**src/rtl/alu24_pkg.sv**
```systemverilog
// Shared constants and state type for the 24-bit ALU control sequencer:
// MIPS ALU-control op codes, ALU mux select encodings and FSM states.
package alu24_pkg;

    localparam int W = 24;

    localparam logic [2:0] OP_AND = 3'b000;
    localparam logic [2:0] OP_OR  = 3'b001;
    localparam logic [2:0] OP_ADD = 3'b010;
    localparam logic [2:0] OP_SUB = 3'b110;
    localparam logic [2:0] OP_SLT = 3'b111;

    localparam logic [1:0] SEL_AND  = 2'b00;
    localparam logic [1:0] SEL_OR   = 2'b01;
    localparam logic [1:0] SEL_ADD  = 2'b10;
    localparam logic [1:0] SEL_LESS = 2'b11;

    typedef enum logic [1:0] {
        ST_IDLE = 2'd0,
        ST_EXEC = 2'd1,
        ST_SLT2 = 2'd2,
        ST_DONE = 2'd3
    } state_t;

    function automatic logic is_legal(input logic [2:0] code);
        return (code == OP_AND) || (code == OP_OR) || (code == OP_ADD) ||
               (code == OP_SUB) || (code == OP_SLT);
    endfunction

endpackage

```
**src/rtl/alu24_ctrl_seq.sv**
```systemverilog
// Operation sequencer driving an external 24-bit MIPS-style ALU slice; SLT takes two passes.
// Optional carry-out flag output `co` is enabled with `define ALU24_CARRY_OUT_EN.
module alu24_ctrl_seq
    import alu24_pkg::*;
(
    input  logic         clk,
    input  logic         rst,
    input  logic         start,
    input  logic [2:0]   op,
    input  logic [W-1:0] a_in,
    input  logic [W-1:0] b_in,
    output logic         ready,
    output logic         done,
    output logic [W-1:0] result,
    output logic         zero,
    output logic         ovf,
    output logic         err,
    output logic [W-1:0] alu_a,
    output logic [W-1:0] alu_b,
    output logic         alu_cin,
    output logic         alu_binv,
    output logic         alu_sel1,
    output logic         alu_sel0,
    output logic [W-1:0] alu_less,
    input  logic [W-1:0] alu_result,
    input  logic         alu_co,
`ifdef ALU24_CARRY_OUT_EN
    output logic         co,
`endif
    output logic [1:0]   state
);

    // Handshake: a request is taken on a rising edge where start=1 and ready=1;
    // done is high for exactly one cycle and result/zero/ovf/err are valid then.

    state_t         st;
    logic [W-1:0]   a_r, b_r;
    logic [2:0]     op_r;
    logic           set_r;
    logic           v_r;
    logic [1:0]     sel;
    logic           v_now;

    // Signed overflow of a + b' where b' is the (possibly inverted) B operand.
    function automatic logic add_ovf(input logic [W-1:0] a, input logic [W-1:0] b,
                                     input logic inv, input logic [W-1:0] r);
        logic bs;
        bs = b[W-1] ^ inv;
        return (a[W-1] == bs) && (r[W-1] != a[W-1]);
    endfunction

`ifndef ALU24_CARRY_OUT_EN
    logic unused_co;
    assign unused_co = alu_co;
`endif

    assign state = st;
    assign ready = (st == ST_IDLE) || (st == ST_DONE);
    assign done  = (st == ST_DONE);
    assign v_now = add_ovf(a_r, b_r, alu_binv, alu_result);
    assign alu_sel1 = sel[1];
    assign alu_sel0 = sel[0];

    always_comb begin
        alu_a    = '0;
        alu_b    = '0;
        alu_cin  = 1'b0;
        alu_binv = 1'b0;
        alu_less = '0;
        sel      = SEL_AND;
        case (st)
            ST_EXEC: begin
                alu_a = a_r;
                alu_b = b_r;
                case (op_r)
                    OP_OR:  sel = SEL_OR;
                    OP_ADD: sel = SEL_ADD;
                    OP_SUB, OP_SLT: begin
                        sel      = SEL_ADD;
                        alu_binv = 1'b1;
                        alu_cin  = 1'b1;
                    end
                    default: sel = SEL_AND;
                endcase
            end
            ST_SLT2: begin
                alu_a    = a_r;
                alu_b    = b_r;
                sel      = SEL_LESS;
                alu_less = {{(W-1){1'b0}}, set_r};
            end
            default: ;
        endcase
    end

    always_ff @(posedge clk) begin
        if (rst) begin
            st     <= ST_IDLE;
            a_r    <= '0;
            b_r    <= '0;
            op_r   <= OP_AND;
            set_r  <= 1'b0;
            v_r    <= 1'b0;
            result <= '0;
            zero   <= 1'b1;
            ovf    <= 1'b0;
            err    <= 1'b0;
`ifdef ALU24_CARRY_OUT_EN
            co     <= 1'b0;
`endif
        end else begin
            case (st)
                ST_IDLE, ST_DONE: begin
                    if (start) begin
                        a_r  <= a_in;
                        b_r  <= b_in;
                        op_r <= op;
                        if (is_legal(op)) begin
                            st <= ST_EXEC;
                        end else begin
                            // Illegal code skips the ALU and reports immediately.
                            st     <= ST_DONE;
                            result <= '0;
                            zero   <= 1'b1;
                            ovf    <= 1'b0;
                            err    <= 1'b1;
`ifdef ALU24_CARRY_OUT_EN
                            co     <= 1'b0;
`endif
                        end
                    end else begin
                        st <= ST_IDLE;
                    end
                end
                ST_EXEC: begin
                    if (op_r == OP_SLT) begin
                        // Sign of a-b corrected for overflow gives the true a<b.
                        set_r <= alu_result[W-1] ^ v_now;
                        v_r   <= v_now;
                        st    <= ST_SLT2;
                    end else begin
                        result <= alu_result;
                        zero   <= (alu_result == '0);
                        ovf    <= (op_r == OP_ADD || op_r == OP_SUB) ? v_now : 1'b0;
                        err    <= 1'b0;
`ifdef ALU24_CARRY_OUT_EN
                        co     <= (op_r == OP_ADD || op_r == OP_SUB) ? alu_co : 1'b0;
`endif
                        st     <= ST_DONE;
                    end
                end
                ST_SLT2: begin
                    result <= alu_result;
                    zero   <= (alu_result == '0);
                    ovf    <= v_r;
                    err    <= 1'b0;
`ifdef ALU24_CARRY_OUT_EN
                    co     <= 1'b0;
`endif
                    st     <= ST_DONE;
                end
                default: st <= ST_IDLE;
            endcase
        end
    end

endmodule

```
**config.mk**
```make
export PLATFORM = ihp-sg13g2
export DESIGN_NAME = alu24_ctrl_seq
export DESIGN_NICKNAME = d
export VERILOG_FILES = /design/src/rtl/alu24_pkg.sv /design/src/rtl/alu24_ctrl_seq.sv
export SDC_FILE = /design/constraint.sdc
export NUM_CORES = 1
export LEC_CHECK = 0
export ABC_AREA = 1
export BUFFER_PORTS_ARGS = -buffer_cell sg13g2_buf_2
export CAP_MARGIN = 5
export CORE_MARGIN = 30
export CORE_UTILIZATION = 25
export DETAILED_ROUTE_END_ITERATION = 16
export HOLD_SLACK_MARGIN = 0.1
export SYNTH_ARGS = -nofsm -noshare
export SYNTH_HDL_FRONTEND = slang
export SYNTH_SLANG_ARGS = --single-unit
```
**constraint.sdc**
```tcl
create_clock -name clk -period 3.15 [get_ports clk]
set_clock_uncertainty 0.15 [all_clocks]
set_input_delay 0.315 -clock clk [delete_from_list [all_inputs] [get_ports clk]]
set_output_delay 0.315 -clock clk [all_outputs]
set_load 0.01 [all_outputs]
```
After elaboration in Yosys (flattened, before gate mapping)
Index checks and enable logic that the tools add are counted.
Widths: inputs -> output; s select.
- input bits: 79
- logic and storage cells: 71
- bits in registers: 82
- mux-type cells: 26
- equality and inequality tests: 16
- reduce and logical (&&, ||, !) cells: 17
- bitwise operators: 2
- operator list (operator ; number):
    $mux 24 ; 5
    $pmux 24 s3 ; 1
    $logic_not 24->1 ; 1
    $eq 3x3->1 const B ; 4
    $mux 1 ; 12
    $pmux 1 s3 ; 3
    $pmux 2 s2 ; 2
    $eq 3x1->1 const B ; 2
    $eq 3x2->1 const B ; 2
    $logic_or 1x1->1 ; 6
    $ne 2x2->1 const B ; 3
    $pmux 2 s3 ; 1
    $reduce_or 2->1 ; 3
    $eq 2x2->1 const B ; 2
    $mux 2 ; 2
    $reduce_and 2->1 ; 2
    $logic_not 3->1 ; 1
    $reduce_and 3->1 ; 1
    $reduce_or 3->1 ; 1
    $eq 2x1->1 const B ; 1
    $logic_not 2->1 ; 1
    $xor 1x1->1 ; 2
    $eq 1x1->1 ; 1
    $logic_and 1x1->1 ; 1
    $ne 1x1->1 ; 1

Longest topological paths before layout
Gate-level depths: netlist of run 1.
- word-level depth: 10
- depth in mapped cells: 11

Worst setup path after synthesis of run 1
OpenSTA, ideal clock, no wires.
- path type: register to register
- start point: register st[1], in the netlist state[1]
- end point: register zero
- path slack: 1849 ps
- data arrival time: 1031 ps
- cell stages (with the launch flop): 12
- setup time: 120 ps
- path buffers: 4
- data required time: 2880 ps
- path through: dfrbpq_1 > inv_1 > nor2_1 > nor2_1 > buf_4 > nand2b_2 > buf_8 > nand3_1 > buf_4 > buf_8 > a21oi_1 > nand2_1
- cells in the longest elaborated chain, start to end: 4
- elaborated cells between the ends (all ways): 10
- ends and longest elaborated chain (what ; RTL line ; text):
    start: declaration ; alu24_ctrl_seq.sv:36 ; state_t st;
    start signal: assignment ; alu24_ctrl_seq.sv:98 ; st <= ST_IDLE;
    start signal: assignment ; alu24_ctrl_seq.sv:119 ; st <= ST_EXEC;
    start signal: assignment ; alu24_ctrl_seq.sv:122 ; st <= ST_DONE;
    $eq 2x2->1 / $logic_not 2->1 (equally long branches) ; alu24_ctrl_seq.sv:112 ; case (st)
    $reduce_or 2->1 ; alu24_ctrl_seq.sv:112 ;
    $ne 2x2->1 (no line) ; - ;
    $reduce_and 3->1 (no line) ; - ;
    end signal: assignment ; alu24_ctrl_seq.sv:143 ; zero <= (alu_result == '0);
    end signal: assignment ; alu24_ctrl_seq.sv:154 ; zero <= (alu_result == '0);
    end: declaration ; alu24_ctrl_seq.sv:15 ; output logic zero,
Parallel ways exist; a longest one is shown, timed or not.
A chain may end at the register's enable or synchronous reset.

Worst setup path in the final report of run 1
- start point: register st[1], in the netlist state[1]
- end point: output alu_b[9]
- cells in the longest elaborated chain, start to end: 3
- elaborated cells between the ends (all ways): 4
- ends and longest elaborated chain (what ; RTL line ; text):
    $eq 2x1->1 / $eq 2x2->1 (equally long branches) ; alu24_ctrl_seq.sv:71 ; case (st)
    $reduce_or 2->1 (no line) * ; - ;
    $mux 24 * ; alu24_ctrl_seq.sv:71 ;
    end: declaration ; alu24_ctrl_seq.sv:19 ; output logic [W-1:0] alu_b,
Mark *: on every way between the ends. The rest lies on a longest branch, timed or not.

==> metrics.md, run 1 <==
| Metric | Value |
|---|---|
| Status | finished, violations left |
| Failing checks | max-fanout violations |
| Worst EP arrival | ~1.9 ns |
| Via-to-Cell Ratio | approximately 4.8 |
| Worst reg2reg path depth | 9 |
| Crit end category | output pin |
| Post-Syn Area | between 7000 and 8000 um2 |
| Sink Count | a little over 80 |
| Antenna viol nets, final | 0 |
| Req. time, crit path | roughly 2.7 ns |
| Synth Instances | a little under 500 |
| Crit path max fanout | 8 |
| Worst Max-Slew Pin Slew | ~0.4 ns |
| First-pass GRT wire length | approximately 32000 um |
| Clock latency on the worst-skew pair | around 0.29 ns |
| Layout area overhead | 56.2% |
| Height of the die | roughly 230 um |
| Sequential share of the synthesized area | ~55% |
| DP Wirelength | 17100 um |
| Row Count | between 40 and 50 |
| Max-fanout violation count | 1 |
| Hold path cells | 2 |
| Share of cells above drive strength 1 | 21.7% |
| R2R Path Start | state[1] |
| Worst Slack Setup Final | a little under 0.8 ns |
| Layout net count | a little over 900 |
| Clock Pin Slew Worst Setup and Hold Paths | about 0.030 ns |
| DRT iter0 DRCs | 136 |
| Top cells by area, synth | dfrbpq_1, a21oi_1, nor2_1 |
| Drt drc | 0 |
| IO Port Bufs | between 150 and 200 |
| H-tree Lvls | 4 |
| TritonCTS clock tree | built |
| Post-CTS Setup Bufs | 0 |
| Antenna violations before repair | 0 |
| Startpoint types | register |
| Synth top area share | a little over half |
| Mean Syn Cell Area | 14.9 um2 |
| Hold Crit Start | a_r[10] |
| Final period utilization | roughly 75% |
| Die Wd | 231 um |
| Kind of critical path | reg2out |
| Maximum VDD drop | between 3 and 4 mV |
| Root buffer cell | buf_8 |
| Placer congestion estimate | between 0.5 and 0.6 |
| Number of synthesis warnings | 1 |
| Most common cell in the netlist | dfrbpq_1 |
| Post-Route WL | 21700 um |
| Starting Density | 25.2% |
| Max-cap viol count | 0 |
| CTS Buf Count | 17 |
| # Taps | 0 |
| Util after Layout | about two fifths |
| Leakage | ~1.2 uW |
| Placement Setup Slack | between 1 and 1.5 ns |
| Vias in the first global route | approximately 4200 |
| #FFs+latches synth | 82 |
| GRT Util Overall | 5.37% |
| RSZ-0062 raised after global routing | no |
| Top-level port count | between 150 and 200 |
| DR WL/cell | about 25 um |
| Relative slew slack | between 80% and 90% |
| Max Freq | approximately 420 MHz |
| Maximum root-to-sink buffer count | 2 |
| Die area | approximately 54000 um2 |
| Via count | about 4000 |
| Hold Vio Cnt, Final | 0 |
| Largest net degree at the start of global routing | 17 |
| Final setup vio count | 0 |
| Pre-antenna DRT Iters | 4 |
| Hold Path Class | reg2reg |
| Synth area leader | dfrbpq_1 |
| Core ar. | a little under 30000 um2 |
| Min Clock Period, post-route | between 2 and 2.5 ns |
| Critical Path Source | state[1] |
| Ant diodes | 0 |
| Final setup TNS | 0 ns |
| Pwr Density | around 270 nW/um2 |
| Post-synth top flop | dfrbpq_1 |
| Global route overflow | 0 |
| Synth unique cells | 26 |
| Slew Limit Fails | 0 |
| Commonest cells in the netlist | dfrbpq_1, a21oi_1, nor2_1, inv_1, o21ai_1 |
## registers in the layout, indices dropped and copies added, names as in the netlist
register  cells
a_r          24
b_r          24
err           1
op_r          3
ovf           1
result       24
set_r         1
state         2
v_r           1
zero          1
## critical path, cell delays in order, from the launching register on
cell	delay, ns
dfrbpq_1	0.21
inv_1	0.04
nor2_1	0.07
nor2_1	0.33
buf_1	0.23
buf_1	0.21
buf_1	0.17
buf_1	0.17
nor2_1	0.06
buf_2	0.09
## area by class of cell
class                           count  area [um2]
Clock buffer                       17         749
Clock inverter                     14        76.2
Fill cell                        1819       17600
Inverter                           61         334
Multi-Input combinational cell    289        2480
Sequential cell                    82        4020
Tie cell                          105         762
Timing Repair Buffer              284        3050
## layer usage
metal   vias up  track usage (%)  wire length [um]
Metal1     2242                -                 -
Metal2     1810             12.9             11500
Metal3       49             8.94              9870
Metal4        0                0               316
Metal5        -                0                 0
## worst paths after layout
kind	slack (ns)	end
max	0.79	alu_b[9]
min	0.14	a_r[10]
max reg2reg	1.09	result[6]
min reg2reg	0.14	a_r[10]
## logic make-up (layout without fill, tap and decap cells)
| kind of cell | after synthesis | in the layout | synth area share (%) |
|---|---|---|---|
| buffers and inverters | 120 | 376 | 11.2 |
| flip-flops | 82 | 82 | 54.7 |
| AND/OR/NAND/NOR | 154 | 154 | 17.1 |
| other | 2 | 105 | 0.198 |
| AO/OA/AOI/OAI | 135 | 135 | 16.7 |
## cell usage in the layout (no fill, tap or decap)
cell / instances
buf_2: 163
dfrbpq_1: 82
tiehi: 82
a21oi_1: 80
dlygate4sd3_1: 76
inv_1: 74
nor2_1: 74
o21ai_1: 55
buf_1: 45
nand2_1: 34
tielo: 23
nand4_1: 17
buf_16: 16
nor3_1: 9
nand3_1: 5
nor2_2: 2
nor2b_1: 2
nor4_1: 2
and2_1: 2
and3_1: 2
nand2_2: 1
nand2b_2: 1
inv_2: 1
or2_1: 1
nand3b_1: 1
nand2b_1: 1
buf_8: 1
## repair_timing
action                     4_1_cts  5_1_grt
setup endpoints to repair        0        0
resized for setup                0        0
hold buffers                    76        0
hold endpoints to repair        77        0
## per-stage QoR
stage	hold WS (ns)	std cells	instance area, um2	total power [uW]
6_report	0.142	852	11500	3110
5_1_grt	0.154	852	11500	3240
4_1_cts	0.141	852	11500	3140
3_5_place_dp	0.132	745	9400	1940
3_3_place_gp	0.130	745	9400	1930
2_1_floorplan	0.119	596	8090	1780
## power breakdown
group / switching, uW / internal [uW] / total (uW)
sequential: 23.4 / 1540 / 1560
combinational: 245 / 185 / 430
clock: 350 / 773 / 1120
No activity file was read; power rests on OpenSTA's default activity.
==> run 2, diff against run 1 <==
==> constraint.sdc (replaced) <==
create_clock -name clk -period 2.15 [get_ports clk]
set_clock_uncertainty 0.15 [all_clocks]
set_input_delay 0.215 -clock clk [delete_from_list [all_inputs] [get_ports clk]]
set_output_delay 0.215 -clock clk [all_outputs]
set_load 0.01 [all_outputs]
==> run 2 against run 1 <==
- the run still ends with max-fanout violations unresolved
- power is 47% higher
- core utilization is 0.30 points higher
- register-to-register slack worse by 0.87 ns
- via count is 1.6% higher
- design area is 0.76% higher
- combinational power is 49% higher
- non-clock buffer count is 11 higher
- setup slack worse by 0.57 ns
- highest routed layer unchanged
- first-iteration DRC count is 13% higher
- die area stayed put
- global-route usage is 0.12 points higher
==> metrics.md, run 2 (synthesis gave the netlist of run 1 again) <==
| Metric | Value |
|---|---|
| Via-to-Cell Ratio | 4.83 |
| Layout net count | 930 |
| Ant diodes | 0 |
| Crit Reg-Reg Endpoint | result[10] |
| Height of the die | ~230 um |
| Delay-heaviest family, CP | buffers and inverters |
| Relative slew slack | between 90% and 100% |
| Critical Path Source | state[1] |
| Clock latency on the worst-skew pair | about 0.3 ns |
| Seq pwr share | about 50% |
| Worst Hold Slack | roughly 0.10 ns |
| Post-Route WL | 22100 um |
| Placer congestion estimate | roughly 0.58 |
| Failing checks | max-fanout violations |
| H-tree Lvls | 4 |
| Kind of critical path | reg2reg |
| R2R Path Start | state[1] |
| CTS Buf Count | 17 |
| TritonCTS clock tree | built |
| Post-Layout Inst Area | 11600 um2 |
| Placed cells | between 700 and 800 |
| Hold Vio Cnt, Final | 0 |
| Slew Limit Fails | 0 |
| Critical path endpoint | result[10] |
| DP Wirelength | 17300 um |
| Final period utilization | 89.6% |
| Startpoint types | register |
| Clock Pin Slew Worst Setup and Hold Paths | around 0.030 ns |
| Worst Max-Slew Pin Slew | ~0.23 ns |
| Status | finished, violations left |
| CP dominant cell by count | nor2_1 |
| Hold Path Class | in2reg |
| Antenna viol nets, final | 0 |
| Max-cap viol count | 0 |
| Antenna violations before repair | 0 |
| Final setup TNS | 0 ns |
| Crit path buf inv count | 4 |
| Maximum root-to-sink buffer count | 2 |
| Clock Power Share | 36.2% |
| Vias in the first global route | roughly 4300 |
| Pwr Density | 397 nW/um2 |
| WP depth | 10 |
| DR WL/cell | approximately 26 um |
| Util after Layout | 39.8% |
| Starting Density | approximately a quarter |
| Top-level port count | between 150 and 200 |
| Max-fanout violation count | 1 |
| Max Freq | slightly above 500 MHz |
| Top flop regs | a_r x24, b_r x24, result x24 |
| First-pass GRT wire length | 32100 um |
| Largest net degree at the start of global routing | 17 |
| RSZ-0062 raised after global routing | no |
| Net Switching | approximately 920 uW |
| Die area | between 50000 and 60000 um2 |
| Most common cell after layout, fill and taps aside | buf_2 |
| GRT Util Overall | under 10% |
| Crit end category | register |
| Die Wd | approximately 230 um |
| Worst reg2reg path depth | 10 |
| Sw frac | about a fifth |
| Sink Count | 82 |
| CP max stage delay | around 0.38 ns |
| Commonest non-fill, non-tap cells in the layout | buf_2, dfrbpq_1, tiehi |
| Final setup vio count | 0 |
| Req. time, crit path | 2.19 ns |
| Pre-antenna DRT Iters | 4 |
| # Taps | 0 |
| Layout area overhead | 57.4% |
| Drt drc | 0 |
| Slowest library cell on the worst path | dlygate4sd3_1 |
| Placed inst area | 9460 um2 |
| Min Clock Period, post-route | ~1.9 ns |
| Crit path cell chain | inv_1, nor2_1, nor2_2, o21ai_1, nand3_1, inv_2, buf_1, nor2_1, nor3_1, dlygate4sd3_1 |
| IO Port Bufs | 161 |
| Maximum VDD drop | 3.99 mV |
| Worst EP arrival | 1.96 ns |
| DRT iter0 DRCs | roughly 150 |
| Comb pwr share | about 14% |
| Via count | 4168 |
| Leakage | about 1.2 uW |
| Fin cells | between 800 and 900 |
| Root buffer cell | buf_8 |
| Core ar. | 29100 um2 |
| Global route overflow | 0 |
| Crit path max fanout | 8 |
| Row Count | 45 |
| Share of cells above drive strength 1 | 21.7% |
| Reg-to-reg slack, setup | approximately 0.22 ns |
| Internal power | 3660 uW |
==> run 2: per-layer routing <==
layer | wire, um | vias to the layer above | GRT usage (%)
Metal5 | 0 | - | 0
Metal4 | 438 | 0 | 0.0564
Metal3 | 10200 | 69 | 9.10
Metal2 | 11500 | 1837 | 13.2
Metal1 | - | 2262 | -
==> run 2: worst register-to-register path: stages (launching register included) <==
cell           delay (ns)
dfrbpq_1             0.21
inv_1                0.04
nor2_1               0.13
nor2_2               0.15
o21ai_1              0.11
nand3_1              0.20
inv_2                0.07
buf_1                0.20
nor2_1               0.07
nor3_1               0.10
dlygate4sd3_1        0.38
==> run 2: timing repair <==
action	4_1_cts	5_1_grt
endpoints found under the setup margin	8	1
hold buffers	76	0
pin swaps	0	1
hold endpoints to repair	78	0
setup buffers	0	3
cloned	0	0
gates resized for setup	1	1
==> run 2: worst min path at each step <==
stage                        from  endpoint  slack, ns  depth (start not counted)
after floorplan            a_r[0]    a_r[0]       0.12                          2
after global placement     b_r[7]    b_r[7]       0.13                          2
after detailed placement  b_r[22]   b_r[22]       0.14                          2
after CTS                   start   b_r[20]       0.11                          4
after global routing        start   b_r[20]       0.14                          4
final                       start   b_r[20]       0.10                          4
==> run 2: through the flow <==
step                setup slack, ns  total power (uW)
floorplan                     0.849              2610
global placement              0.321              2840
detailed placement            0.285              2850
CTS                          0.0317              4620
global route                0.00532              4780
finish                        0.223              4580
==> run 2: final cells by class <==
| type | instances | area [um2] |
|---|---|---|
| Tie cell | 105 | 762 |
| Sequential cell | 82 | 4020 |
| Timing Repair Buffer | 295 | 3130 |
| Fill cell | 1843 | 17500 |
| Clock buffer | 17 | 749 |
| Multi-Input combinational cell | 289 | 2490 |
| Clock inverter | 14 | 76.2 |
| Inverter | 61 | 334 |
==> run 2: power by group through the flow <==
stage / combinational, uW / sequential, uW / clock [uW]
2_1_floorplan: 304 / 2310 / 0
3_3_place_gp: 543 / 2300 / 0
3_5_place_dp: 547 / 2300 / 0
4_1_cts: 637 / 2290 / 1700
5_1_grt: 719 / 2290 / 1770
6_report: 641 / 2290 / 1660
==> run 3, diff against run 2 <==
--- a/config.mk
+++ b/config.mk
@@ -12,6 +12,7 @@
 export CORE_UTILIZATION = 25
 export DETAILED_ROUTE_END_ITERATION = 16
 export HOLD_SLACK_MARGIN = 0.1
+export PLACE_DENSITY = 0.47
 export SYNTH_ARGS = -nofsm -noshare
 export SYNTH_HDL_FRONTEND = slang
 export SYNTH_SLANG_ARGS = --single-unit
==> run 3 against run 2 <==
- the run still ends with max-fanout violations unresolved
- die area is the same
- worst hold slack improved by 0.035 ns
- non-clock buffer count up 4
- largest power group unchanged
==> metrics.md, run 3 (synthesis gave the netlist of run 1 again) <==
| Metric | Value |
|---|---|
| Status | finished, violations left |
| Failing checks | max-fanout violations |
| Core ar. | slightly below 30000 um2 |
| Via-to-Cell Ratio | ~4.7 |
| Worst Slack Setup Final | 0.202 ns |
| DP Wirelength | around 18000 um |
| Reg-to-reg slack, setup | about 0.2 ns |
| H-tree Lvls | 4 |
| Max-cap viol count | 0 |
| DRT iter0 DRCs | 141 |
| First-pass GRT wire length | approximately 32000 um |
| Min Clock Period, post-route | ~2 ns |
| Pwr Density | 395 nW/um2 |
| Hold Vio Cnt, Final | 0 |
| Global route overflow | 0 |
| Register area | about 4000 um2 |
| Max-fanout violation count | 1 |
| Critical Path Source | state[0] |
| CTS Buf Count | 17 |
| Share of cells above drive strength 1 | approximately a fifth |
| Kind of critical path | reg2reg |
| Sink Count | slightly above 80 |
| Hold Path Class | reg2reg |
| Height of the die | approximately 230 um |
| Metal2 Wirelength | 11300 um |
| Worst reg2reg path depth | 12 |
| Post-Route WL | ~22000 um |
| Post-Layout Inst Area | ~12000 um2 |
| Crit path max fanout | 7 |
| Crit end category | register |
| Worst Max-Slew Pin Slew | 0.220 ns |
| Fillers | ~1900 |
| Clock Pin Slew Worst Setup and Hold Paths | approximately 0.030 ns |
| TritonCTS clock tree | built |
| Final setup TNS | 0 ns |
| Fin cells | around 870 |
| Max Freq | just over 500 MHz |
| Final setup vio count | 0 |
| Crit Reg-Reg Endpoint | result[11] |
| Startpoint types | register |
| Maximum VDD drop | between 2 and 2.5 mV |
| Relative slew slack | approximately nine tenths |
| Layout area overhead | 58.1% |
| Most common cell after layout, fill and taps aside | buf_2 |
| Via count | a little over 4000 |
| Placed inst area | around 9500 um2 |
| Pre-antenna DRT Iters | 4 |
| Worst EP arrival | between 1.5 and 2 ns |
| Slew Limit Fails | 0 |
| Antenna violations before repair | 0 |
| Leakage | roughly 1.2 uW |
| Layout net count | between 900 and 1000 |
| Die area | 53500 um2 |
| IO Port Bufs | 161 |
| Metal3 wire len | about 10000 um |
| Maximum root-to-sink buffer count | 2 |
| Top flop regs | a_r x24, b_r x24, result x24 |
| Placement Setup Slack | between 0.3 and 0.4 ns |
| Top-level port count | roughly 190 |
| Drt drc | 0 |
| Row Count | 45 |
| Starting Density | between 20% and 30% |
| Placer congestion estimate | 0.592 |
| # Taps | 0 |
| Die Wd | 231 um |
| Final period utilization | approximately nine tenths |
| Top Layer Used | Metal4 |
| Metal4 wire length | approximately 150 um |
| Antenna viol nets, final | 0 |
| Root buffer cell | buf_8 |
| Critical path endpoint | result[11] |
| Req. time, crit path | 2.18 ns |
| RSZ-0062 raised after global routing | no |
| Placed cells | approximately 760 |
| Clock latency on the worst-skew pair | roughly 0.30 ns |
| Largest net degree at the start of global routing | 17 |
| Ant diodes | 0 |
| R2R Path Start | state[0] |
| Commonest non-fill, non-tap cells in the layout | buf_2, dfrbpq_1, tiehi |
| Vias in the first global route | approximately 4400 |
| Multi-input logic area | approximately 2500 um2 |
| DR WL/cell | around 25 um |
| GRT Util Overall | approximately 5.5% |
[run 3: through the flow]
stage	hold slack (ns)	total power, uW	utilization [%]
6_report	0.139	4590	39.9
5_1_grt	0.155	4790	39.9
4_1_cts	0.144	4640	39.8
3_5_place_dp	0.136	2860	32.6
3_3_place_gp	0.128	2850	32.6
2_1_floorplan	0.119	2610	-
[run 3: how the worst min path moves through the flow]
stage / start / end / slack [ns] / depth (start not counted)
3_5_place_dp: b_r[18] / b_r[18] / 0.14 / 2
4_1_cts: b_r[18] / b_r[18] / 0.14 / 2
6_report: a_r[20] / a_r[20] / 0.14 / 2
2_1_floorplan: a_r[0] / a_r[0] / 0.12 / 2
3_3_place_gp: a_r[9] / a_r[9] / 0.13 / 2
5_1_grt: b_r[18] / b_r[18] / 0.16 / 2
[run 3: worst max-delay path: stages (launching register included)]
cell	delay (ns)
dfrbpq_1	0.20
inv_1	0.05
nor2_2	0.11
nand2_2	0.09
nor2_2	0.09
nand2_1	0.22
nand3_1	0.13
buf_8	0.11
inv_2	0.05
buf_1	0.13
nor2_1	0.08
nor3_1	0.05
dlygate4sd3_1	0.38
[run 3: report_power, final]
group	switching [uW]	total, uW	internal [uW]
registers	34.3	2290	2250
clock network	520	1650	1130
logic	362	649	287
total	916	4590	3670
[run 3: area by class of cell]
type                    instances  share of cell area, %
tie cells                     105                   6.57
repair buffers                299                   27.4
multi-input cells             289                   21.4
clock inverters                14                  0.657
inverters                      61                   2.88
clock buffers                  17                   6.46
flip-flops and latches         82                   34.6
[run 3: layer usage]
layer   global-route usage (%)  vias to the layer above
Metal1                       -                     2272
Metal2                    12.7                     1816
Metal3                    9.40                       30
Metal4                       0                        0
Metal5                       0                        -
[run 3: timing repair]
action                     CTS  global route
hold endpoints to repair    77             0
hold buffers                77             0
setup buffers                0             2
resized for setup            1             0
setup endpoints to repair   12             1
pin swaps                    0             1
